==> src/rtl/keypad_pkg.sv <==
// ============================================================================
//  Module   : keypad_pkg
//  Purpose  : Shared types and helpers for the keypad transmit block: FSM
//             state encoding, key-code constants, row decode and keymap.
//  Revision : 1.0 - initial release
// ============================================================================
`default_nettype none

package keypad_pkg;

  // Controller states, shared so the top and any debug logic agree on encoding
  typedef enum logic [2:0] {
    SCAN  = 3'd0,
    DEB_P = 3'd1,
    PRESS = 3'd2,
    HELD  = 3'd3,
    DEB_R = 3'd4,
    REL   = 3'd5
  } state_t;

  localparam logic [3:0] KEY_A    = 4'd10;
  localparam logic [3:0] KEY_B    = 4'd11;
  localparam logic [3:0] KEY_C    = 4'd12;
  localparam logic [3:0] KEY_D    = 4'd13;
  localparam logic [3:0] KEY_STAR = 4'd14;
  localparam logic [3:0] KEY_HASH = 4'd15;

  // {valid, row_idx}: valid only when exactly one active-low row is asserted
  function automatic logic [2:0] row_decode(input logic [3:0] row);
    logic [2:0] res;
    case (row)
      4'b1110: res = {1'b1, 2'd0};
      4'b1101: res = {1'b1, 2'd1};
      4'b1011: res = {1'b1, 2'd2};
      4'b0111: res = {1'b1, 2'd3};
      default: res = 3'b000;
    endcase
    return res;
  endfunction

  // Physical position to key code
  function automatic logic [3:0] keymap(input logic [1:0] row_idx,
                                        input logic [1:0] col_idx);
    logic [3:0] code;
    case ({row_idx, col_idx})
      4'd0:    code = 4'd1;
      4'd1:    code = 4'd2;
      4'd2:    code = 4'd3;
      4'd3:    code = KEY_A;
      4'd4:    code = 4'd4;
      4'd5:    code = 4'd5;
      4'd6:    code = 4'd6;
      4'd7:    code = KEY_B;
      4'd8:    code = 4'd7;
      4'd9:    code = 4'd8;
      4'd10:   code = 4'd9;
      4'd11:   code = KEY_C;
      4'd12:   code = KEY_STAR;
      4'd13:   code = 4'd0;
      4'd14:   code = KEY_HASH;
      default: code = KEY_D;
    endcase
    return code;
  endfunction

endpackage

`default_nettype wire

==> src/rtl/keypad_scan.sv <==
// ============================================================================
//  Module   : keypad_scan
//  Purpose  : Column driver for the 4x4 matrix. Each column is driven for
//             SCAN_DIV cycles; the sample strobe marks the last cycle of the
//             slot. freeze holds the current column, advance moves to the
//             next column at once and restarts the slot timer.
//  Revision : 1.0 - initial release
// ============================================================================
`default_nettype none

module keypad_scan #(
  parameter int SCAN_DIV = 4
) (
  input  logic       clk,
  input  logic       rst,
  input  logic       freeze,
  input  logic       advance,
  output logic [3:0] col,
  output logic [1:0] col_idx,
  output logic       sample
);

  localparam int DIV_W = (SCAN_DIV > 1) ? $clog2(SCAN_DIV) : 1;

  logic [DIV_W-1:0] div;

  assign sample = (div == DIV_W'(SCAN_DIV - 1));
  assign col    = ~(4'b0001 << col_idx);

  // Slot timer and column index; advance restarts the slot so the next
  // sample sees a full synchroniser delay under the new column
  always_ff @(posedge clk) begin
    if (!rst) begin
      div     <= '0;
      col_idx <= 2'd0;
    end else if (advance) begin
      div     <= '0;
      col_idx <= col_idx + 2'd1;
    end else begin
      div <= sample ? '0 : div + 1'b1;
      if (sample && !freeze) begin
        col_idx <= col_idx + 2'd1;
      end
    end
  end

endmodule

`default_nettype wire

==> src/rtl/keypad_tx.sv <==
// ============================================================================
//  Module   : keypad_tx
//  Purpose  : Keypad transmit end. Scans a 4x4 active-low matrix, debounces
//             press and release of a single key and drives the
//             Keypressed / Keyreleased / charSent handshake.
//  Options  : KEYPAD_AUTOREPEAT_EN - when defined, a held key re-issues
//             Keypressed after REPEAT_DELAY cycles, then every REPEAT_RATE.
//  Revision : 1.0 - initial release
// ============================================================================
`default_nettype none

module keypad_tx
  import keypad_pkg::*;
#(
  parameter int SCAN_DIV     = 4,
  parameter int DEBOUNCE     = 4,
  parameter int REPEAT_DELAY = 256,
  parameter int REPEAT_RATE  = 64
) (
  input  logic       clk,
  input  logic       rst,
  input  logic [3:0] row,
  output logic [3:0] col,
  output logic       Keypressed,
  output logic       Keyreleased,
  output logic [3:0] charSent,
  output logic       key_held
);

  localparam int CNT_W = $clog2(DEBOUNCE + 1);

  // The synchroniser needs two cycles of the slot, the counter needs DEBOUNCE>=2
  if (SCAN_DIV < 3 || DEBOUNCE < 2 || REPEAT_DELAY < 1 || REPEAT_RATE < 1) begin : g_bad_cfg
    $error("keypad_tx: unsupported parameter set");
  end

  state_t           state, next_state;
  logic [3:0]       row_meta, row_sync;
  logic [CNT_W-1:0] cnt, cnt_next;
  logic [1:0]       row_lat, row_lat_next;
  logic             load_char;
  logic             freeze, advance, sample;
  logic [1:0]       col_idx;
  logic [2:0]       decoded;
  logic             samp_valid;
  logic [1:0]       samp_row;
  logic             same_key;
  logic             rpt_fire;

  keypad_scan #(
    .SCAN_DIV (SCAN_DIV)
  ) u_scan (
    .clk     (clk),
    .rst     (rst),
    .freeze  (freeze),
    .advance (advance),
    .col     (col),
    .col_idx (col_idx),
    .sample  (sample)
  );

  // Two-flop synchroniser; idle value is "all rows released"
  always_ff @(posedge clk) begin
    if (!rst) begin
      row_meta <= 4'hF;
      row_sync <= 4'hF;
    end else begin
      row_meta <= row;
      row_sync <= row_meta;
    end
  end

  assign decoded    = row_decode(row_sync);
  assign samp_valid = decoded[2];
  assign samp_row   = decoded[1:0];
  assign same_key   = samp_valid && (samp_row == row_lat);

`ifdef KEYPAD_AUTOREPEAT_EN
  localparam int RPT_MAX = (REPEAT_DELAY > REPEAT_RATE) ? REPEAT_DELAY : REPEAT_RATE;
  localparam int RPT_W   = $clog2(RPT_MAX + 1);

  logic [RPT_W-1:0] rpt_cnt;
  logic             rpt_first;

  assign rpt_fire = (state == HELD) &&
                    (rpt_first ? (rpt_cnt == RPT_W'(REPEAT_DELAY - 1))
                               : (rpt_cnt == RPT_W'(REPEAT_RATE - 1)));

  // Repeat timer: restarts on a fresh press, runs in HELD, frozen in DEB_R
  always_ff @(posedge clk) begin
    if (!rst) begin
      rpt_cnt   <= '0;
      rpt_first <= 1'b1;
    end else if (state == PRESS) begin
      rpt_cnt   <= '0;
      rpt_first <= 1'b1;
    end else if (state == HELD) begin
      if (rpt_fire) begin
        rpt_cnt   <= '0;
        rpt_first <= 1'b0;
      end else begin
        rpt_cnt <= rpt_cnt + 1'b1;
      end
    end
  end
`else
  assign rpt_fire = 1'b0;
`endif

  // State, debounce counter, latched row and reported key code
  always_ff @(posedge clk) begin
    if (!rst) begin
      state    <= SCAN;
      cnt      <= '0;
      row_lat  <= 2'd0;
      charSent <= 4'd0;
    end else begin
      state   <= next_state;
      cnt     <= cnt_next;
      row_lat <= row_lat_next;
      if (load_char) begin
        charSent <= keymap(row_lat, col_idx);
      end
    end
  end

  // Next-state and handshake outputs
  always_comb begin
    next_state   = state;
    cnt_next     = cnt;
    row_lat_next = row_lat;
    load_char    = 1'b0;
    freeze       = 1'b1;
    advance      = 1'b0;
    Keypressed   = 1'b0;
    Keyreleased  = 1'b0;
    key_held     = 1'b0;
    case (state)
      SCAN: begin
        freeze = 1'b0;
        if (sample && samp_valid) begin
          freeze       = 1'b1;
          row_lat_next = samp_row;
          cnt_next     = CNT_W'(1);
          next_state   = DEB_P;
        end
      end
      DEB_P: begin
        if (sample) begin
          if (same_key) begin
            if (cnt == CNT_W'(DEBOUNCE - 1)) begin
              load_char  = 1'b1;
              next_state = PRESS;
            end else begin
              cnt_next = cnt + 1'b1;
            end
          end else begin
            advance    = 1'b1;
            next_state = SCAN;
          end
        end
      end
      PRESS: begin
        Keypressed = 1'b1;
        key_held   = 1'b1;
        next_state = HELD;
      end
      HELD: begin
        key_held   = 1'b1;
        Keypressed = rpt_fire;
        if (sample && !same_key) begin
          cnt_next   = CNT_W'(1);
          next_state = DEB_R;
        end
      end
      DEB_R: begin
        key_held = 1'b1;
        if (sample) begin
          if (same_key) begin
            next_state = HELD;
          end else if (cnt == CNT_W'(DEBOUNCE - 1)) begin
            next_state = REL;
          end else begin
            cnt_next = cnt + 1'b1;
          end
        end
      end
      REL: begin
        Keyreleased = 1'b1;
        key_held    = 1'b1;
        advance     = 1'b1;
        next_state  = SCAN;
      end
      default: next_state = SCAN;
    endcase
  end

endmodule

`default_nettype wire

==> config.mk <==
export PLATFORM = ihp-sg13g2
export DESIGN_NAME = keypad_tx
export DESIGN_NICKNAME = d
export VERILOG_FILES = /design/src/rtl/keypad_pkg.sv /design/src/rtl/keypad_scan.sv /design/src/rtl/keypad_tx.sv
export SDC_FILE = /design/constraint.sdc
export NUM_CORES = 1
export LEC_CHECK = 0
export BUFFER_PORTS_ARGS = -buffer_cell sg13g2_buf_1
export CORE_MARGIN = 20
export CORE_UTILIZATION = 45
export CTS_CLUSTER_DIAMETER = 150
export DETAILED_ROUTE_END_ITERATION = 10
export GPL_ROUTABILITY_DRIVEN = 0
export GPL_TIMING_DRIVEN = 0
export PLACE_DENSITY = 0.74
export REMOVE_ABC_BUFFERS = 1
export SKIP_LAST_GASP = 1
export SLEW_MARGIN = 30
export SYNTH_ARGS = -nofsm -noshare
export SYNTH_HDL_FRONTEND = slang
export SYNTH_SLANG_ARGS = --single-unit
==> constraint.sdc <==
create_clock -name clk -period 3 [get_ports clk]
set_input_delay 0.45 -clock clk [delete_from_list [all_inputs] [get_ports clk]]
set_output_delay 0.45 -clock clk [all_outputs]
set_load 0.03 [all_outputs]
-- Yosys cells after proc, flatten, opt, wreduce, memory -nomap -nowiden
Memory sizes are Yosys's and may differ from the RTL's. A register that Yosys moved wholly into a read port is not among the register bits.
Index checks and enable logic that the tools add are counted.
Widths: inputs -> output; s select.
- add/subtract/negate cells: 3
- equal/unequal tests: 20
- shift-type cells: 1
- mux-type cells: 31
- bitwise operators: 2
- reduce and logical (&&, ||, !) cells: 15
- operators with widths (kind ; count):
    $mux 3 ; 14
    $pmux 3 s4 ; 2
    $pmux 3 s5 ; 1
    $eq 4x4->1 const B ; 3
    $ne 2x2->1 const B ; 6
    $mux 1 ; 11
    $eq 3x2->1 const B ; 3
    $reduce_and 7->1 ; 1
    $eq 3x3->1 const B ; 2
    $ne 3x3->1 const B ; 2
    $reduce_and 6->1 ; 1
    $add 2x1->2 const B ; 2
    $eq 4x3->1 const B ; 1
    $logic_and 1x1->1 ; 4
    $mux 2 ; 2
    $not 4->4 ; 1
    $reduce_bool 4->1 ; 1
    $reduce_or 4->1 ; 1
    $shl 1x2->4 const A ; 1
    $add 3x1->3 const B ; 1
    $eq 3x1->1 const B ; 1
    $logic_not 1->1 ; 3
    $logic_not 3->1 ; 1
    $reduce_or 3->1 ; 1
    6 further kinds ; 6
- register bits: 20
- bits in read-only memories: 64
- input bits: 6
- output and inout port bits: 11
- logic and storage cells: 80
- memories kept: 1
- memory list (name ; depth ; width ; rd ports ; clocked after memory_dff ; write ports ; line ; RTL):
    (name not given) ; 16 ; 4 ; 1 ; 1 ; 0 ; keypad_pkg.sv:45 ; case ({row_idx, col_idx})

-- Logic depth before layout (Yosys ltp)
Gate-level depths: netlist of run 1.
- depth after elaboration: 9
- gate-level depth with buffers: 8
- mapped depth without buffers: 7

-- By module
From an unflattened synthesis of run 1, not the netlist that was laid out.
- cells, all modules: 174
- area total of the unflattened synthesis: 2643.5 µm²
- by module, submodules not included (module ; instances ; cells an instance ; area an instance (µm²) ; sequential area each (µm²)):
    keypad_tx ; 1 ; 150 ; 2262.4 ; 979.8
    keypad_scan ; 1 ; 24 ; 381.0 ; 196.0

-- Worst setup path before layout of run 1
Ideal clock, no wire load.
- kind: reg2reg
- start: register row_sync[3]
- end: register state[0]
- library setup time: 117 ps
- arrival: 1465 ps
- data required time: 2883 ps
- slack: 1418 ps
- stages on the path, launching flop included: 9
- buffers on the path: 1
- period minus slack after synthesis: 1582 ps
- cell sequence: dfrbpq_1 buf_16 nand3b_1 o21ai_1 a221oi_1 mux2_1 a221oi_1 mux2_1 and2_1
- word-level cells in the longest chain between the ends: 8
- elaborated cells on any way between the ends: 20
- classes of those cells: eq/ne (9); mux (6); reduce/logical (5)
- RTL lines (what ; line ; RTL):
    from (decl) ; keypad_tx.sv:38 ; logic [3:0] row_meta, row_sync;
    from (signal assigned) ; keypad_tx.sv:69 ; row_sync <= row_meta;
    $eq 4x3->1 / $eq 4x4->1 (equally long branches) ; keypad_pkg.sv:31 ; case (row)
    $pmux 3 s4 (*) ; keypad_pkg.sv:31 ;
    $eq 2x2->1 ; keypad_tx.sv:76 ; assign same_key = samp_valid && (samp_row == row_lat);
    $logic_and 1x1->1 ; keypad_tx.sv:76 ;
    $logic_not 1->1 ; keypad_tx.sv:171 ; if (sample && !same_key) begin
    $logic_and 1x1->1 ; keypad_tx.sv:171 ;
    $ne 2x2->1 (no line) ; -- ;
    $reduce_and 6->1 (no line) ; -- ;
    to (signal assigned) ; keypad_tx.sv:118 ; state <= next_state;
    to (decl) ; keypad_tx.sv:37 ; state_t state, next_state;
Every way passes the cells marked *; elsewhere a longest branch is shown, timed or not. The select of a mux whose other input is x is not followed.
A chain may end at the register's enable or synchronous reset.

-- Final worst setup path of run 1
- start: register row_lat[0]
- end: register state[0]
- word-level cells in the longest chain between the ends: 6
- elaborated cells on any way between the ends: 13
- classes of those cells: eq/ne (4); mux (5); reduce/logical (4)
- RTL lines (what ; line ; RTL):
    from (decl) ; keypad_tx.sv:40 ; logic [1:0] row_lat, row_lat_next;
    from (signal assigned) ; keypad_tx.sv:120 ; row_lat <= row_lat_next;
    $eq 2x2->1 (*) ; keypad_tx.sv:76 ;
    $logic_and 1x1->1 (*) ; keypad_tx.sv:76 ;
    $logic_not 1->1 ; keypad_tx.sv:171 ;
    $logic_and 1x1->1 ; keypad_tx.sv:171 ;
    $ne 2x2->1 (no line) ; -- ;
    $reduce_and 6->1 (no line) ; -- ;
Marked as above.

==> impl_metrics.toml, run 1 <==
[outcome]
outcome = "completed"

[placement]
port_buffers = 16
hpwlAfterDp_microns = 3270
place_ws_ns = 1.06

[cts]
cts_tree = "built"
cts.path.max_buffers = 2
postCtsSetupBuffers = 0
hold_buffers = 0
clkSlewWorstSetupHoldPaths_ns = 0.05
cts.sinks = 24
clkLatencyLatePin_ns = 0.19
ctsResizeCount = 0
cts_made_buffers = 5
h-tree-depth = 2
cts-root-buf = "buf_4"

[sta]
setup_viol = 0
final_max_slew_viol_count = 0
max_freq_mhz = 511
tightest_slew_ns = 0.473
fin_ws_ns = 1.04
fin_crit_sh = 0.652
fin_crit_ns = 1.96
fin_tns_setup_ns = 0
fin_worst_skew_ns = 0.00474
slew_headroom = 0.811
rsz0062_at_grt = "no"
drv_fanout = 0
hold_viol = 0

[power]
clkPwrFrac = 0.205
p_int_uw = 516
power_density_mw_per_mm2 = 214
p_leak_uw = 0.168
power_frac_comb = 0.081
swShare = 0.161
max-vdd-ir-drop_mv = 1.28
p_seq_frac = 0.715
switching_power_uw = 99.2

[yosys]
yosysWarnings = 1
synth_cells = 162
synthesis.area_sq_mm = 0.00259
ys_seq_area_frac = 0.455
synth_cell_types = 29
synth_top_area_frac = 0.455
ys_seq_elements = 24
synth_area_leaders = "dfrbpq_1 (45%), nand2_1 (5.3%), mux2_1 (4.2%), nand2b_1 (4.2%), o21ai_1 (4.2%)"
avgSynthCellArea_sq_um = 16.0
yosys.area.top_type = "dfrbpq_1"

[floorplanning]
die_area_sq_mm = 0.0134
core.rowCount = 19
fp.dieH_microns = 116
taps = 0
io_pins = 17
die_width_microns = 116
initial_core_util = 0.478
coreArea_sq_mm = 0.00541

[final_layout]
finalNetCount = 214
final_common_cell = "buf_1"
area.sequential_sq_mm = 0.00118
n_antenna_cell = 0
multi_input_area_sq_mm = 0.00123
drive_gt1_frac = 0.0340
syn2layout_area_growth_pct = 11.0
fillers = 316
final_cell_mix = "buf_1 (25), dfrbpq_1 (24), tiehi (24)"

[critical_path]
cp.required_ns = 3.08
crit_type = "flip-flop to flip-flop"
startpoint_type = "flip-flop"
cp.arrival_ns = 2.04
end_kind = "flip-flop"
cp_max_fo = 8

[grt]
grt_max_degree = 9
grt_pass1_vias = 1135
grt_pass1_wl_microns = 6820
antenna_found_initial = 0
overflow = 0
grt.total_usage = 0.0441

[hold_path]
min-delay-path-class = "flip-flop to flip-flop"

[routing]
routed_wl_microns = 4150
drt_iter0_drc = 81
drt_first_pass_iters = 4
ant_nets = 0
wl_metal2_microns = 2280
route.detailed.drc = 0
viasPerCell = 5.67
wl_per_cell_microns = 20.1
wl_metal3_microns = 1680
dr.max_layer_used = "Metal4"
vias = 1169
metal4_length_microns = 191

[run]
cap_violations = 0
## logic make-up (layout without fill, tap and decap cells)
| group | Yosys count | in the layout | synth area share |
|---|---|---|---|
| other | 1 | 24 | 0.00281 |
| DFF | 24 | 24 | 0.455 |
| and+or+nand+nor | 81 | 81 | 0.279 |
| muxes | 7 | 7 | 0.0498 |
| buffers and inverters | 16 | 37 | 0.0681 |
| xor gates and xnor gates | 8 | 8 | 0.0449 |
| AOI/OAI and AO/OA | 25 | 25 | 0.101 |
## metrics by stage
stage               utilization  instances  instance area [sq um]  hold WS, ns  total power, uW
finish                    0.530        206                   2870        0.267              615
global route              0.530        206                   2870        0.275              634
CTS                       0.530        206                   2870        0.271              619
detailed placement        0.517        201                   2800        0.259              493
global placement          0.505        192                   2730        0.255              488
floorplan                     -        176                   2620        0.247              479
## flip-flops by register name, summed over array words and instances (netlist names)
| name | cells |
|---|---|
| charSent | 4 |
| row_meta | 4 |
| row_sync | 4 |
| cnt | 3 |
| state | 3 |
| row_lat | 2 |
| u_scan.col_idx | 2 |
| u_scan.div | 2 |
## synthesized netlist by cell type
library cell / instances
a21o_1: 2
a21oi_1: 4
a221oi_1: 4
a22oi_1: 3
and2_1: 10
and3_1: 3
and4_1: 1
buf_1: 6
buf_16: 1
buf_8: 2
dfrbpq_1: 24
inv_1: 6
inv_2: 1
mux2_1: 6
mux2_2: 1
nand2_1: 19
nand2b_1: 12
nand3_1: 3
nand3b_1: 3
nand4_1: 4
nor2_1: 11
nor2b_1: 8
nor3_1: 1
nor4_1: 3
o21ai_1: 12
or2_1: 3
tiehi: 1
xnor2_1: 5
xor2_1: 3
## power by group through the flow
stage	Sequential (uW)	Clock [uW]	Combinational, uW
detailed placement	445	0	48.6
global placement	446	0	42.3
CTS	439	131	49.0
global route	440	139	54.8
finish	440	126	49.5
floorplan	444	0	34.2
## critical path: stages (launching register included)
cell      delay, ns
dfrbpq_1       0.17
buf_1          0.11
buf_1          0.18
o21ai_1        0.10
a221oi_1       0.39
mux2_1         0.25
a221oi_1       0.33
mux2_1         0.24
and2_1         0.08
## area by class of cell
class                   instances  share of cell area
multi-input cells             121               0.427
flip-flops and latches         24               0.410
repair buffers                 25              0.0632
tie cells                      24              0.0607
clock buffers                   5              0.0253
inverters                       7              0.0139
## path summary, 6_finish.rpt
| kind | from | endpoint | slack, ns | depth (start not counted) |
|---|---|---|---|---|
| hold reg to reg | row_meta[3] | row_sync[3] | 0.27 | 1 |
| setup / recovery | row_lat[0] | state[0] | 1.04 | 8 |
| hold / removal | row_meta[3] | row_sync[3] | 0.27 | 1 |
| setup reg to reg | row_lat[0] | state[0] | 1.04 | 8 |
## per-layer routing
metal | up-vias | GRT usage
Metal5 | - | 0
Metal4 | 0 | 0
Metal3 | 30 | 0.0607
Metal2 | 509 | 0.124
Metal1 | 630 | -
(Power assumes the default switching activity.)
==> run 2, diff against run 1 <==
- clock period: 3 -> 2 ns (I/O delays scaled with it)
==> run 2 against run 1 <==
  * Largest cell class unchanged
  * Core utilization is 0.44 points higher
  * Die area did not move
  * Critical path type unchanged
  * Critical path depth grew 1
==> impl_metrics.toml, run 2 (synthesis results as in run 1) <==
[sta]
slew_headroom = 0.830
setup_viol = 0
fin_crit_ns = 1.82
hold-worst-slack_ns = 0.263
max_freq_mhz = 548
fin_tns_setup_ns = 0
fin_worst_skew_ns = 0.00480
hold_viol = 0
drv_fanout = 0
tightest_slew_ns = 0.427
final_max_slew_viol_count = 0
fin_crit_sh = 0.912
rsz0062_at_grt = "no"

[final_layout]
final_cell_mix = "buf_1 (27), dfrbpq_1 (24), tiehi (24)"
n_antenna_cell = 0
final_common_cell = "buf_1"
drive_gt1_frac = 0.0383
largestRegisters = "charSent x4, row_meta x4, row_sync x4"
fillers = 313
final_core_util = 0.535
finalNetCount = 217
instances_no_fill = 209
syn2layout_area_growth_pct = 11.9

[grt]
grt_max_degree = 9
grt_pass1_wl_microns = 6820
antenna_found_initial = 0
grt.total_usage = 0.0441
overflow = 0
grt_pass1_vias = 1135

[critical_path]
r2r_start = "row_lat[0]"
crit_start = "row_lat[0]"
crit_family = "compound AO/OA/AOI/OAI gates"
cp.required_ns = 2.08
end_kind = "flip-flop"
r2r_cells = 9
r2r_slack_ns = 0.18
crit_type = "flip-flop to flip-flop"
rr_endpoint = "state[0]"
cp_max_fo = 8
slowest_delay_ns = 0.33
cp.arrival_ns = 1.91
cp-endpoint = "state[0]"
cp_num_cells = 9
crit_buf_inv = 3
cp_cell_sequence = "buf_1, buf_1, o21ai_1, a221oi_1, buf_2, mux2_1, a221oi_1, mux2_1, and2_1"
slowest_stage = "a221oi_1"
startpoint_type = "flip-flop"

[floorplanning]
core.rowCount = 19
taps = 0
die_width_microns = 116
fp.dieH_microns = 116
io_pins = 17
initial_core_util = 0.478
die_area_sq_mm = 0.0134
coreArea_sq_mm = 0.00541

[routing]
viasPerCell = 5.70
drt_first_pass_iters = 4
ant_nets = 0
route.detailed.drc = 0
vias = 1191
drt_iter0_drc = 85
wl_per_cell_microns = 20.2
routed_wl_microns = 4220

[cts]
cts_made_buffers = 5
clkSlewWorstSetupHoldPaths_ns = 0.05
cts.sinks = 24
hold_buffers = 0
cts.path.max_buffers = 2
cts_tree = "built"
h-tree-depth = 2
ctsResizeCount = 0
cts-root-buf = "buf_4"
clkLatencyLatePin_ns = 0.19

[power]
p_leak_uw = 0.167
max-vdd-ir-drop_mv = 1.75
power_density_mw_per_mm2 = 319

[run]
cap_violations = 0

[hold_path]
min-delay-path-class = "input pin to flip-flop"

[placement]
port_buffers = 16
hpwlAfterDp_microns = 3270
dp_cells = 201

[outcome]
outcome = "completed"
==> run 2: area by class of cell <==
| cell class | count | area (sq um) | share of cell area |
|---|---|---|---|
| tie | 24 | 174 | 0.0602 |
| sequential | 24 | 1180 | 0.406 |
| clock buffer | 5 | 72.6 | 0.0251 |
| multi-input combinational | 121 | 1230 | 0.424 |
| timing repair buffer | 28 | 205 | 0.0708 |
| inverter | 7 | 39.9 | 0.0138 |
==> run 2: per-stage QoR <==
| stage | total power [uW] | setup WS (ns) | instance area [sq um] |
|---|---|---|---|
| 3_3_place_gp | 732 | 0.257 | 2730 |
| 3_5_place_dp | 740 | 0.0579 | 2800 |
| 2_1_floorplan | 718 | 0.430 | 2620 |
| 6_report | 923 | 0.176 | 2890 |
| 5_1_grt | 953 | 0.0419 | 2890 |
| 4_1_cts | 929 | 0.0243 | 2870 |
==> run 2: worst min-delay path by stage <==
stage                      from          end  slack (ns)  cells after the start
global placement    row_meta[0]  row_sync[0]        0.25                      1
CTS                      row[3]  row_meta[3]        0.25                      2
global route             row[1]  row_meta[1]        0.26                      2
finish                   row[3]  row_meta[3]        0.26                      2
floorplan                cnt[2]       cnt[2]        0.25                      2
detailed placement  row_meta[2]  row_sync[2]        0.26                      1
==> run 2: power breakdown <==
group          internal, uW  switching [uW]
clock network          92.1            95.7
registers               651            8.58
logic                  31.1            44.3
==> run 2: per-layer routing <==
layer / GRT usage / wire (microns) / share of wire
Metal2: 0.124 / 2290 / 0.54
Metal3: 0.0607 / 1690 / 0.40
Metal4: 0 / 240 / 0.057
Metal5: 0 / 0 / 0
==> run 2: timing repair <==
action | in CTS | in global routing
endpoints found under the hold margin | 0 | 0
endpoints found under the setup margin | 0 | 5
setup buffers | 0 | 3
